$ cat src/rtl/fir_cap_pkg.sv
// rtl/fir_cap_pkg.sv - shared constants and round/saturate helper for the FIR result capture block
// Contents: default parameter values, CALC_W working width, scale_sat() round-and-clip function.

package fir_cap_pkg;

    localparam int OW_DEF     = 31;
    localparam int DW_DEF     = 16;
    localparam int SHIFT_DEF  = 11;
    localparam int DEPTH_DEF  = 8;
    localparam int WARMUP_DEF = 5;

    // Working width for scaling; wide enough that the rounding bias can never
    // overflow for any practical accumulator width.
    localparam int CALC_W = 64;

    // Round half toward +inf, arithmetic shift right, then clip to a signed
    // dw-bit range. The result is returned sign-extended to CALC_W bits.
    function automatic logic signed [CALC_W-1:0] scale_sat(
        input  logic signed [CALC_W-1:0] value,
        input  int                       dw,
        input  int                       shift,
        output logic                     clipped
    );
        logic signed [CALC_W-1:0] biased;
        logic signed [CALC_W-1:0] v;
        logic signed [CALC_W-1:0] max_v;
        logic signed [CALC_W-1:0] min_v;
        logic signed [CALC_W-1:0] result;
        biased = value;
        if (shift > 0) begin
            biased = value + (64'sd1 <<< (shift - 1));
        end
        v       = biased >>> shift;
        max_v   = (64'sd1 <<< (dw - 1)) - 64'sd1;
        min_v   = -(64'sd1 <<< (dw - 1));
        clipped = 1'b0;
        result  = v;
        if (v > max_v) begin
            result  = max_v;
            clipped = 1'b1;
        end else if (v < min_v) begin
            result  = min_v;
            clipped = 1'b1;
        end
        return result;
    endfunction

endpackage

$ cat src/rtl/fir_cap_fifo.sv
// rtl/fir_cap_fifo.sv - synchronous show-ahead FIFO with registered head, level and flags
// Ports: clk, resetn (sync active-low), clear (sync flush), wr_en/wr_data push,
//        rd_en pop, rd_data registered head (0 when empty), empty, full, level.

module fir_cap_fifo #(
    parameter int DEPTH = 8,
    parameter int DW    = 16
) (
    input  logic                       clk,
    input  logic                       resetn,
    input  logic                       clear,
    input  logic                       wr_en,
    input  logic [DW-1:0]              wr_data,
    input  logic                       rd_en,
    output logic [DW-1:0]              rd_data,
    output logic                       empty,
    output logic                       full,
    output logic [$clog2(DEPTH+1)-1:0] level
);

    localparam int AW = $clog2(DEPTH);
    localparam int LW = $clog2(DEPTH + 1);

    logic [DW-1:0] mem [DEPTH];
    logic [AW-1:0] wr_ptr;
    logic [AW-1:0] rd_ptr;
    logic [LW-1:0] count;

    logic          flush;
    logic          do_rd;
    logic          do_wr;
    logic [LW-1:0] count_n;
    logic [AW-1:0] rd_ptr_n;
    logic [DW-1:0] head_n;

    assign flush = !resetn || clear;

    always_comb begin
        do_rd    = 1'b0;
        do_wr    = 1'b0;
        count_n  = count;
        rd_ptr_n = rd_ptr;
        head_n   = '0;
        if (!flush) begin
            do_rd = rd_en && (count != '0);
            // A pop in the same cycle frees the slot, so a full FIFO still accepts.
            do_wr = wr_en && ((count != LW'(DEPTH)) || do_rd);
        end
        count_n  = count + LW'(do_wr) - LW'(do_rd);
        rd_ptr_n = rd_ptr + AW'(do_rd);
        if (count_n == '0) begin
            head_n = '0;
        end else if ((count - LW'(do_rd)) == '0) begin
            // Only the incoming word will be held; it is not in mem yet.
            head_n = wr_data;
        end else begin
            head_n = mem[rd_ptr_n];
        end
    end

    always_ff @(posedge clk) begin
        if (do_wr) begin
            mem[wr_ptr] <= wr_data;
        end
    end

    always_ff @(posedge clk) begin
        if (flush) begin
            wr_ptr  <= '0;
            rd_ptr  <= '0;
            count   <= '0;
            rd_data <= '0;
            empty   <= 1'b1;
            full    <= 1'b0;
        end else begin
            wr_ptr  <= wr_ptr + AW'(do_wr);
            rd_ptr  <= rd_ptr_n;
            count   <= count_n;
            rd_data <= head_n;
            empty   <= (count_n == '0);
            full    <= (count_n == LW'(DEPTH));
        end
    end

    assign level = count;

endmodule

$ cat src/rtl/fir_result_capture.sv
// rtl/fir_result_capture.sv - captures, rounds and saturates FIR outputs into a host-drained FIFO
// Ports: i_clk, i_reset_n (sync active-low), i_ce sample strobe, i_result accumulator,
//        i_clear sync flush, i_rd_en pop; o_rd_data show-ahead head, o_empty, o_full,
//        o_level, o_overflow / o_sat sticky flags.

module fir_result_capture
    import fir_cap_pkg::*;
#(
    parameter int OW     = OW_DEF,
    parameter int DW     = DW_DEF,
    parameter int SHIFT  = SHIFT_DEF,
    parameter int DEPTH  = DEPTH_DEF,
    parameter int WARMUP = WARMUP_DEF
) (
    input  logic                       i_clk,
    input  logic                       i_reset_n,
    input  logic                       i_ce,
    input  logic signed [OW-1:0]       i_result,
    input  logic                       i_clear,
    input  logic                       i_rd_en,
    output logic signed [DW-1:0]       o_rd_data,
    output logic                       o_empty,
    output logic                       o_full,
    output logic [$clog2(DEPTH+1)-1:0] o_level,
    output logic                       o_overflow,
    output logic                       o_sat
);

    localparam int WC_W = (WARMUP > 0) ? $clog2(WARMUP + 1) : 1;

    logic                     flush;
    logic                     pending;
    logic [WC_W-1:0]          warm_cnt;
    logic                     warm_done;
    logic                     wr_en;
    logic                     dropped;
    logic                     clipped;
    logic signed [CALC_W-1:0] scaled_full;
    logic [DW-1:0]            scaled;
    logic [DW-1:0]            fifo_rd_data;
    logic                     unused_scaled_hi;

    assign flush     = !i_reset_n || i_clear;
    assign warm_done = (warm_cnt == WC_W'(WARMUP));
    // The FIR output for a strobe appears one cycle later, so a result is
    // processed in the cycle after i_ce.
    assign wr_en     = pending && warm_done && !flush;
    assign dropped   = wr_en && o_full && !i_rd_en;

    always_comb begin
        clipped     = 1'b0;
        scaled_full = scale_sat(CALC_W'(i_result), DW, SHIFT, clipped);
    end

    assign scaled           = scaled_full[DW-1:0];
    assign unused_scaled_hi = ^scaled_full[CALC_W-1:DW];

    always_ff @(posedge i_clk) begin
        if (flush) begin
            pending    <= 1'b0;
            warm_cnt   <= '0;
            o_overflow <= 1'b0;
            o_sat      <= 1'b0;
        end else begin
            pending <= i_ce;
            if (pending && !warm_done) begin
                warm_cnt <= warm_cnt + WC_W'(1);
            end
            if (dropped) begin
                o_overflow <= 1'b1;
            end
            // Only clipping of a word that actually lands in the FIFO counts.
            if (wr_en && clipped && !dropped) begin
                o_sat <= 1'b1;
            end
        end
    end

    fir_cap_fifo #(
        .DEPTH (DEPTH),
        .DW    (DW)
    ) u_fifo (
        .clk     (i_clk),
        .resetn  (i_reset_n),
        .clear   (i_clear),
        .wr_en   (wr_en),
        .wr_data (scaled),
        .rd_en   (i_rd_en),
        .rd_data (fifo_rd_data),
        .empty   (o_empty),
        .full    (o_full),
        .level   (o_level)
    );

    assign o_rd_data = fifo_rd_data;

endmodule

$ cat config.mk
export PLATFORM = ihp-sg13g2
export DESIGN_NAME = fir_result_capture
export DESIGN_NICKNAME = d
export VERILOG_FILES = /design/src/rtl/fir_cap_pkg.sv /design/src/rtl/fir_cap_fifo.sv /design/src/rtl/fir_result_capture.sv
export SDC_FILE = /design/constraint.sdc
export NUM_CORES = 1
export LEC_CHECK = 0
export BUFFER_PORTS_ARGS = -buffer_cell sg13g2_buf_2
export CORE_MARGIN = 25
export CORE_UTILIZATION = 60
export DETAILED_ROUTE_END_ITERATION = 6
export PLACE_DENSITY = 0.82
export RECOVER_POWER = 100
export SYNTH_ARGS = -nofsm -noshare
export SYNTH_HDL_FRONTEND = slang
export SYNTH_HIERARCHICAL = 1
export SYNTH_SLANG_ARGS = --single-unit
$ cat constraint.sdc
create_clock -name i_clk -period 2 [get_ports i_clk]
set_input_delay 0.2 -clock i_clk [delete_from_list [all_inputs] [get_ports i_clk]]
set_output_delay 0.2 -clock i_clk [all_outputs]
set_load 0.02 [all_outputs]
==> results of run 1 <==
-- Yosys cell counts, types with 8 or more instances --
| library cell | count | area, um2 |
|---|---|---|
| inv_1 | 32 | 174 |
| dfrbpq_1 | 162 | 7940 |
| buf_2 | 13 | 118 |
| buf_1 | 38 | 276 |
| o21ai_1 | 84 | 762 |
| nand2_1 | 28 | 203 |
| nor3_1 | 34 | 308 |
| a21oi_1 | 24 | 218 |
| a22oi_1 | 10 | 108 |
| nand2b_1 | 27 | 245 |
| mux2_1 | 144 | 2610 |
| nor2b_1 | 16 | 145 |
| or4_1 | 9 | 131 |
| xnor2_1 | 12 | 174 |
| buf_4 | 17 | 247 |
| xor2_1 | 8 | 116 |
| nand4_1 | 13 | 142 |
| nor2_1 | 41 | 298 |
| nand3_1 | 11 | 99.8 |
| and2_1 | 20 | 181 |
| a221oi_1 | 18 | 261 |
| mux4_1 | 11 | 419 |
| a21o_1 | 16 | 203 |
-- per-layer routing --
| layer | global-route usage | wire [um] | vias to the layer above |
|---|---|---|---|
| Metal1 | - | - | 3438 |
| Metal2 | 0.208 | 14900 | 2895 |
| Metal3 | 0.144 | 13300 | 133 |
| Metal4 | 0.00108 | 860 | 0 |
| Metal5 | 0 | 0 | - |
-- worst paths after layout --
check / endpoint / from / slack [ns] / cells past startpoint
min: warm_cnt[2] / i_reset_n / 0.05 / 3
min reg2reg: o_sat / o_sat / 0.28 / 2
max: u_fifo/mem[0][12] / warm_cnt[0] / 0.16 / 9
max reg2reg: u_fifo/mem[0][12] / warm_cnt[0] / 0.16 / 9
-- power groups by stage --
stage / registers (mW) / logic (mW) / clock network [mW]
6_report: 4.39 / 0.176 / 3.42
5_1_grt: 4.39 / 0.200 / 3.59
4_1_cts: 4.39 / 0.168 / 3.45
3_5_place_dp: 4.42 / 0.166 / 0
3_3_place_gp: 4.42 / 0.162 / 0
2_1_floorplan: 4.42 / 0.102 / 0
-- per-stage QoR --
stage | instance area (um2) | hold WS (ns) | setup TNS (ns)
after global placement | 17400 | 0.275 | 0
after CTS | 19000 | 0.0261 | -0.349
final | 18900 | 0.0541 | 0
after detailed placement | 17400 | 0.278 | -1.76
after global routing | 18900 | 0.0372 | 0
after floorplan | 16900 | 0.287 | 0
-- state kept, by name (all words and copies together) (netlist names) --
signal	flops
u_fifo/mem	128
u_fifo/rd_data	16
u_fifo/level	4
u_fifo/rd_ptr	3
u_fifo/wr_ptr	3
warm_cnt	3
o_overflow	1
o_sat	1
pending	1
u_fifo/empty	1
u_fifo/full	1
-- cells in the final DEF, fill, tap and decap left out --
cell type,count
dlygate4sd3_1,1
mux4_1,11
inv_1,34
nor3_2,3
xor2_1,8
nor4_2,2
buf_1,112
nand2b_1,27
nor4_1,3
and3_1,1
or3_1,2
or2_1,3
nor2_1,41
tiehi,162
and2_1,20
nor2b_1,16
o21ai_1,84
a21oi_1,24
nand3_1,11
nor2_2,1
a21oi_2,1
nand3b_1,3
buf_16,16
mux2_1,144
dfrbpq_1,162
or4_1,9
a22oi_1,10
buf_8,33
nand4_1,13
buf_4,6
xnor2_1,12
nand2_1,23
nand2_2,5
buf_2,37
nor3_1,32
a221oi_1,18
a21o_1,16
-- kinds of logic (layout without fill, tap and decap cells) --
group                  count (synthesis)  after routing  synth area share
buffers and inverters                103            239            0.0564
AND/OR/NAND/NOR                      215            215             0.126
XOR/XNOR                              20             20            0.0185
multiplexers                         155            155             0.193
other                                  2            162          0.000925
AO/OA/AOI/OAI                        153            153            0.0999
flip-flops                           162            162             0.506
-- timing repair --
action,CTS,global route
pin swaps,1,3
hold buffers,1,0
gates resized for setup,2,7
setup buffers,1,3
endpoints found under the setup margin,24,119
hold endpoints to repair,1,0
-- worst max-delay path, stage by stage, from the launching register on --
cell      delay, ns
dfrbpq_1       0.20
nand2_1        0.13
nor4_1         0.17
buf_2          0.16
inv_1          0.10
a21o_1         0.21
nor3_2         0.21
nand2_2        0.19
buf_1          0.20
mux2_1         0.17
-- area by class of cell --
type / count / area (um2)
inverters: 32 / 174
flip-flops and latches: 162 / 7940
clock inverters: 2 / 10.9
clock buffers: 49 / 1500
repair buffers: 156 / 1250
tie cells: 162 / 1180
multi-input cells: 543 / 6880
fillers: 1080 / 6670
==> metrics.txt, run 1 <==
max-fanout violation count 1; final net count 1142; layout cell share with drive strength beyond 1 0.0940; Antenna Cells 0; switching power 1.18 mW; f_max 544 MHz; full die area 0.0448 mm2; I/O Buffers 49; CTS Buf Count 49; Syn Area/Cell 19.4 um2; Core Util, Final 0.740; grt ovf 0; crit path DAT 2.09 ns; Syn Inst Count 810; Max IR drop VDD 5.05 mV; vias per cell 5.85; Tcrit/Tclk final 0.919; yosys warns 4; most common flop cell mapped by yosys dfrbpq_1; Slew Viols, Final 0; power per cell area 422 mW/mm2; vias in the first global route 6773; final antenna-violating net count 0; failing checks max-fanout violations; GP Congestion 0.505; Max-slew headroom 0.836; Detailed Routing Iterations Pass 1 4; Setup CP Type reg2reg; # DRC 0; # rows 42; Reg power frac 0.549; core area 0.0256 mm2; Tightest Pin Transition 0.411 ns; status finished with violations; Die Width 212 um; Max-Cap Viols 0; Tot GR Track Use 0.0868; skew final 0.00847 ns; placed cells 1050; vias post-DR 6466; Critical Path RT 2.25 ns; WL final 29.0 mm; RSZ-0062 raised after global routing no; worst-case clock buffer depth 3; synthesis-to-layout area growth 20.6%; Fin. Hold Viols 0; CTS tree done; initial antenna violation count 0; Non-Filler Instances 1106; Die H 212 um; post-place setup slack -0.0713 ns; CP Max Fanout 7; Final HPWL DP 21.8 mm; Netlist Area Pre-Place 0.0157 mm2; post-synthesis sequential area ratio 0.506; clock share of power 0.428; synth unique cells 34; root cell of the clock tree buf_8; Initial DRC Count 339; crit end category flop; wire per inst 26.2 um; switching share of power 0.148; crit start category flop; starting density of the core 0.613; htree depth 5; Worst-Skew Late Latency 0.38 ns; clk slew on worst S/H paths 0.02 ns; Lkg Pwr 544 nW; I/O pins 60; HP Class in2reg; Internal Power 6.81 mW; largest net degree at the start of global routing 17; combinational power share 0.022; post-synthesis sequential element count 162; final setup margin 0.163 ns; Power Total 7.99 mW; clk sink count 162; crit path time final 1.84 ns; n_taps 0; endpoints failing setup 0; first-pass GRT wire length 45.0 mm
Power figures use the tool's default switching activity.
==> run 2: changes to the inputs <==
--- a/config.mk
+++ b/config.mk
@@ -7,9 +7,8 @@
 export LEC_CHECK = 0
 export BUFFER_PORTS_ARGS = -buffer_cell sg13g2_buf_2
 export CORE_MARGIN = 25
-export CORE_UTILIZATION = 60
+export CORE_UTILIZATION = 25
 export DETAILED_ROUTE_END_ITERATION = 6
-export PLACE_DENSITY = 0.82
 export RECOVER_POWER = 100
 export SYNTH_ARGS = -nofsm -noshare
 export SYNTH_HDL_FRONTEND = slang
==> metrics.txt, run 2 (synthesis gave the netlist of run 1 again) <==
status finished with violations; failing checks max-fanout violations; Worst-Skew Late Latency 0.37 ns; # resized after CTS 0; crit path time final 1.90 ns; synthesis-to-layout area growth 20.8%; Reg2Reg Depth 8; Metal4 Use GR 0.000238; vias in the first global route 6973; Tightest Pin Transition 0.530 ns; largest reg by FF count u_fifo/mem; power per cell area 422 mW/mm2; crit-path most repeated cell nand2_1; Lkg Pwr 2750 nW; core area 0.0614 mm2; Die Width 301 um; slowest cell delay on critical path 0.30 ns; # DRC 0; Critical Path RT 2.25 ns; Core Util, Final 0.308; max-fanout violation count 1; CTS tree done; final antenna-violating net count 0; skew final 0.00625 ns; starting density of the core 0.255; Metal2 Use GR 0.0984; clk slew on worst S/H paths 0.03 ns; Setup CP Type reg2reg; Antenna Cells 0; Max-Cap Viols 0; RSZ-0062 raised after global routing yes; initial antenna violation count 0; Reg-to-Reg Start pending; f_max 527 MHz; endpoints failing setup 0; HP Class in2reg; Max-slew headroom 0.789; crit end category flop; clk sink count 162; WL final 30.0 mm; most frequent cells in the layout dfrbpq_1 (162), tiehi (162), mux2_1 (144), buf_1 (121), o21ai_1 (84); Max IR drop VDD 9.42 mV; wire per inst 26.9 um; hold-critical path depth 3; Tcrit/Tclk final 0.949; largest net degree at the start of global routing 17; Largest register FFs 128; vias per cell 5.82; buffers and inverters on the worst path 2; Non-Filler Instances 1115; GP Congestion 0.504; I/O Buffers 49; CTS Buf Count 49; global-route layer with the greatest usage Metal2; I/O pins 60; root cell of the clock tree buf_8; Die H 301 um; final net count 1151; n_taps 0; Final HPWL DP 23.9 mm; Hold Path End warm_cnt[1]; Slew Viols, Final 0; layout cell share with drive strength beyond 1 0.0870; Tot GR Track Use 0.0446; Metal3 Use GR 0.0808; CP Max Fanout 8; vias post-DR 6484; Fin. Hold Viols 0; worst path cell trace nand2_1, nor4_1, inv_1, a21o_1, nor3_1, nand2_1, buf_2, mux2_1; FF-to-FF setup slack 0.10 ns; family with the most delay on the worst path simple AND/OR/NAND/NOR gates; # rows 65; grt ovf 0; R2R Path End u_fifo/mem[4][4]; htree depth 5; worst-case clock buffer depth 3; placed cells 1063; Detailed Routing Iterations Pass 1 4; postcts setup bufs 0; slowest CP cell nand2_1; Initial DRC Count 259; crit start category flop; first-pass GRT wire length 46.6 mm; crit path DAT 2.15 ns; Hold Startpoint i_reset_n; full die area 0.0903 mm2
run 2: changes by cell type in the layout (fill, tap and decap cells not counted):
| cell | delta |
|---|---|
| buf_1 | +9 |
| buf_2 | +4 |
| buf_4 | -5 |
| buf_8 | +1 |
| nand2_1 | +5 |
| nand2_2 | -5 |
| nor3_1 | +2 |
| nor3_2 | -2 |
run 2: layout make-up:
cell class              count  area (um2)
fillers                  4012       42500
flip-flops and latches    162        7940
multi-input cells         543        6850
clock buffers              49        1500
repair buffers            165        1300
tie cells                 162        1180
inverters                  32         174
clock inverters             2        10.9
run 2: power by group:
| group | internal, mW | total, mW | switching [mW] |
|---|---|---|---|
| combinational | 0.0483 | 0.176 | 0.128 |
| sequential | 4.39 | 4.39 | 0.000532 |
| clock | 2.37 | 3.44 | 1.06 |
| total | 6.81 | 8.00 | 1.19 |
run 2: per-layer routing:
layer	vias up	wire length, um
Metal2	2922	14400
Metal5	-	48
Metal4	3	629
Metal3	103	15000
Metal1	3456	-
run 2: what timing repair did:
item                       4_1_cts  5_1_grt
setup endpoints to repair        0       31
hold endpoints to repair         1        0
hold buffers                     1        0
run 2: worst max path at each step:
stage	from	endpoint	slack (ns)	cells past startpoint
global route	pending	u_fifo/mem[0][12]	-0.04	8
global placement	i_clear	u_fifo/mem[0][12]	0.06	9
floorplan	pending	u_fifo/mem[7][14]	0.22	10
finish	pending	u_fifo/mem[4][4]	0.10	8
detailed placement	i_clear	u_fifo/mem[4][12]	0.09	9
CTS	pending	u_fifo/mem[4][4]	0.12	8
run 2: through the flow:
step | power [mW] | area [um2] | setup WS [ns] | hold slack [ns] | setup TNS, ns
floorplan | 4.53 | 16900 | 0.221 | 0.287 | 0
global placement | 4.59 | 17500 | 0.0576 | 0.280 | 0
CTS | 8.04 | 19000 | 0.117 | 0.0110 | 0
global route | 8.22 | 19000 | -0.0421 | 0.0263 | -0.639
finish | 8.00 | 19000 | 0.101 | 0.0456 | 0
detailed placement | 4.60 | 17500 | 0.0871 | 0.278 | 0
run 2: worst register-to-register path: stages, from the launching register on:
cell	delay, ns
dfrbpq_1	0.19
nand2_1	0.13
nor4_1	0.24
inv_1	0.09
a21o_1	0.21
nor3_1	0.25
nand2_1	0.30
buf_2	0.22
mux2_1	0.16
==> run 3: changes to the inputs <==
--- a/config.mk
+++ b/config.mk
@@ -6,9 +6,12 @@
 export NUM_CORES = 1
 export LEC_CHECK = 0
 export BUFFER_PORTS_ARGS = -buffer_cell sg13g2_buf_2
+export CELL_PAD_IN_SITES_DETAIL_PLACEMENT = 1
+export CELL_PAD_IN_SITES_GLOBAL_PLACEMENT = 2
 export CORE_MARGIN = 25
 export CORE_UTILIZATION = 25
 export DETAILED_ROUTE_END_ITERATION = 6
+export PLACE_DENSITY_LB_ADDON = 0.1
 export RECOVER_POWER = 100
 export SYNTH_ARGS = -nofsm -noshare
 export SYNTH_HDL_FRONTEND = slang
==> metrics.txt, run 3 (synthesis gave the netlist of run 1 again) <==
wire per inst 33.2 um; Slew Viols, Final 0; Fill cells 4310; htree depth 5; Lkg Pwr 2670 nW; crit path DAT 2.06 ns; Crit path depth 9; CTS Buf Count 49; GP Congestion 0.494; CP Max Fanout 7; f_max 550 MHz; largest reg by FF count u_fifo/mem; first-pass GRT wire length 55.2 mm; failing checks max-fanout violations; FF-to-FF setup slack 0.18 ns; Setup crit end u_fifo/rd_data[15]; vias in the first global route 7365; full die area 0.0903 mm2; Tot GR Track Use 0.0554; Hold Startpoint i_reset_n; Core Util, Final 0.309; R2R Path End u_fifo/rd_data[15]; RSZ-0062 raised after global routing no; layout cell share with drive strength beyond 1 0.0995; Max IR drop VDD 7.48 mV; crit path from warm_cnt[0]; initial antenna violation count 0; Largest register FFs 128; final net count 1152; largest net degree at the start of global routing 17; Die Width 301 um; Critical Path RT 2.24 ns; Worst-Skew Late Latency 0.38 ns; power per cell area 424 mW/mm2; post-place setup slack 0.0179 ns; crit end category flop; core area 0.0614 mm2; Final Cell Area 0.0190 mm2; WL final 37.1 mm; endpoints failing setup 0; # rows 65; Setup CP Type reg2reg; crit path time final 1.82 ns; synthesis-to-layout area growth 21.1%; worst path cell trace nand2_1, nor4_1, buf_2, nand3b_1, o21ai_1, nand2b_1, buf_1, a221oi_1, a21o_1; Die H 301 um; most frequent cells in the layout dfrbpq_1 (162), tiehi (162), mux2_1 (144), buf_1 (110), o21ai_1 (84); Initial DRC Count 239; worst-case clock buffer depth 3; crit start category flop; I/O pins 60; clk slew on worst S/H paths 0.03 ns; HP Class in2reg; clk sink count 162; Power Total 8.07 mW; CTS tree done; Max-Cap Viols 0; multi-input logic area 0.00686 mm2; skew final 0.00687 ns; postcts setup bufs 0; root cell of the clock tree buf_8; register area 0.00794 mm2; slowest cell delay on critical path 0.24 ns; Tcrit/Tclk final 0.909; Final HPWL DP 28.7 mm; Reg2Reg Depth 9; grt ovf 0; vias post-DR 6477; Fin Hold WS 0.0444 ns; Max-slew headroom 0.805; # DRC 0; slowest CP cell buf_1; status finished with violations; vias per cell 5.80; Fin. Hold Viols 0; final setup margin 0.182 ns; max-fanout violation count 1; dpl cell area 0.0175 mm2; Antenna Cells 0; buffers and inverters on the worst path 2; family with the most delay on the worst path simple AND/OR/NAND/NOR gates; n_taps 0; final antenna-violating net count 0; starting density of the core 0.255; Tightest Pin Transition 0.489 ns; Reg-to-Reg Start warm_cnt[0]; I/O Buffers 49; Detailed Routing Iterations Pass 1 4
## run 3: changes by cell type in the layout (fill, tap and decap cells not counted), sizes merged
cell,change
buf,+1
## run 3: metrics by stage
stage,instances,setup TNS [ns]
after floorplan,970,0
after global placement,1064,-0.115
after detailed placement,1064,0
after CTS,1116,0
after global routing,1116,0
final,1116,0
## run 3: worst min-delay path by stage
stage | to | slack [ns] | cells past startpoint
after floorplan | pending | 0.29 | 1
after global placement | o_sat | 0.29 | 2
after detailed placement | o_sat | 0.29 | 2
after CTS | warm_cnt[2] | 0.02 | 3
after global routing | warm_cnt[2] | 0.04 | 3
final | warm_cnt[2] | 0.04 | 3
## run 3: worst reg2reg max path, delay by kind of cell (launching register included)
| family | cells | stage delay [ns] |
|---|---|---|
| AND/OR/NAND/NOR | 4 | 0.59 |
| buffers and inverters | 2 | 0.39 |
| flip-flops | 1 | 0.19 |
| AO/OA/AOI/OAI | 3 | 0.51 |
## run 3: what timing repair did
| action | in CTS | in global routing |
|---|---|---|
| hold buffers | 1 | 0 |
| setup endpoints to repair | 0 | 82 |
| gates resized for setup | 0 | 4 |
| endpoints found under the hold margin | 1 | 0 |
## run 3: layer usage
metal   GRT usage  vias to the layer above  wire [um]
Metal1          -                     3457          -
Metal2      0.126                     2989      18900
Metal3     0.0979                       31      18000
Metal4          0                        0        150
Metal5          0                        -          0
## run 3: report_power, final
| part | total (mW) | switching [mW] | internal, mW |
|---|---|---|---|
| clock | 3.50 | 1.12 | 2.38 |
| sequential | 4.39 | 0.000550 | 4.39 |
| combinational | 0.180 | 0.131 | 0.0483 |
## run 3: layout make-up
type                            instances  area share
Sequential cell                       162       0.418
Multi-Input combinational cell        543       0.361
Clock buffer                           49      0.0791
Timing Repair Buffer                  166      0.0705
Tie cell                              162      0.0619
Inverter                               32     0.00916
Clock inverter                          2    0.000573
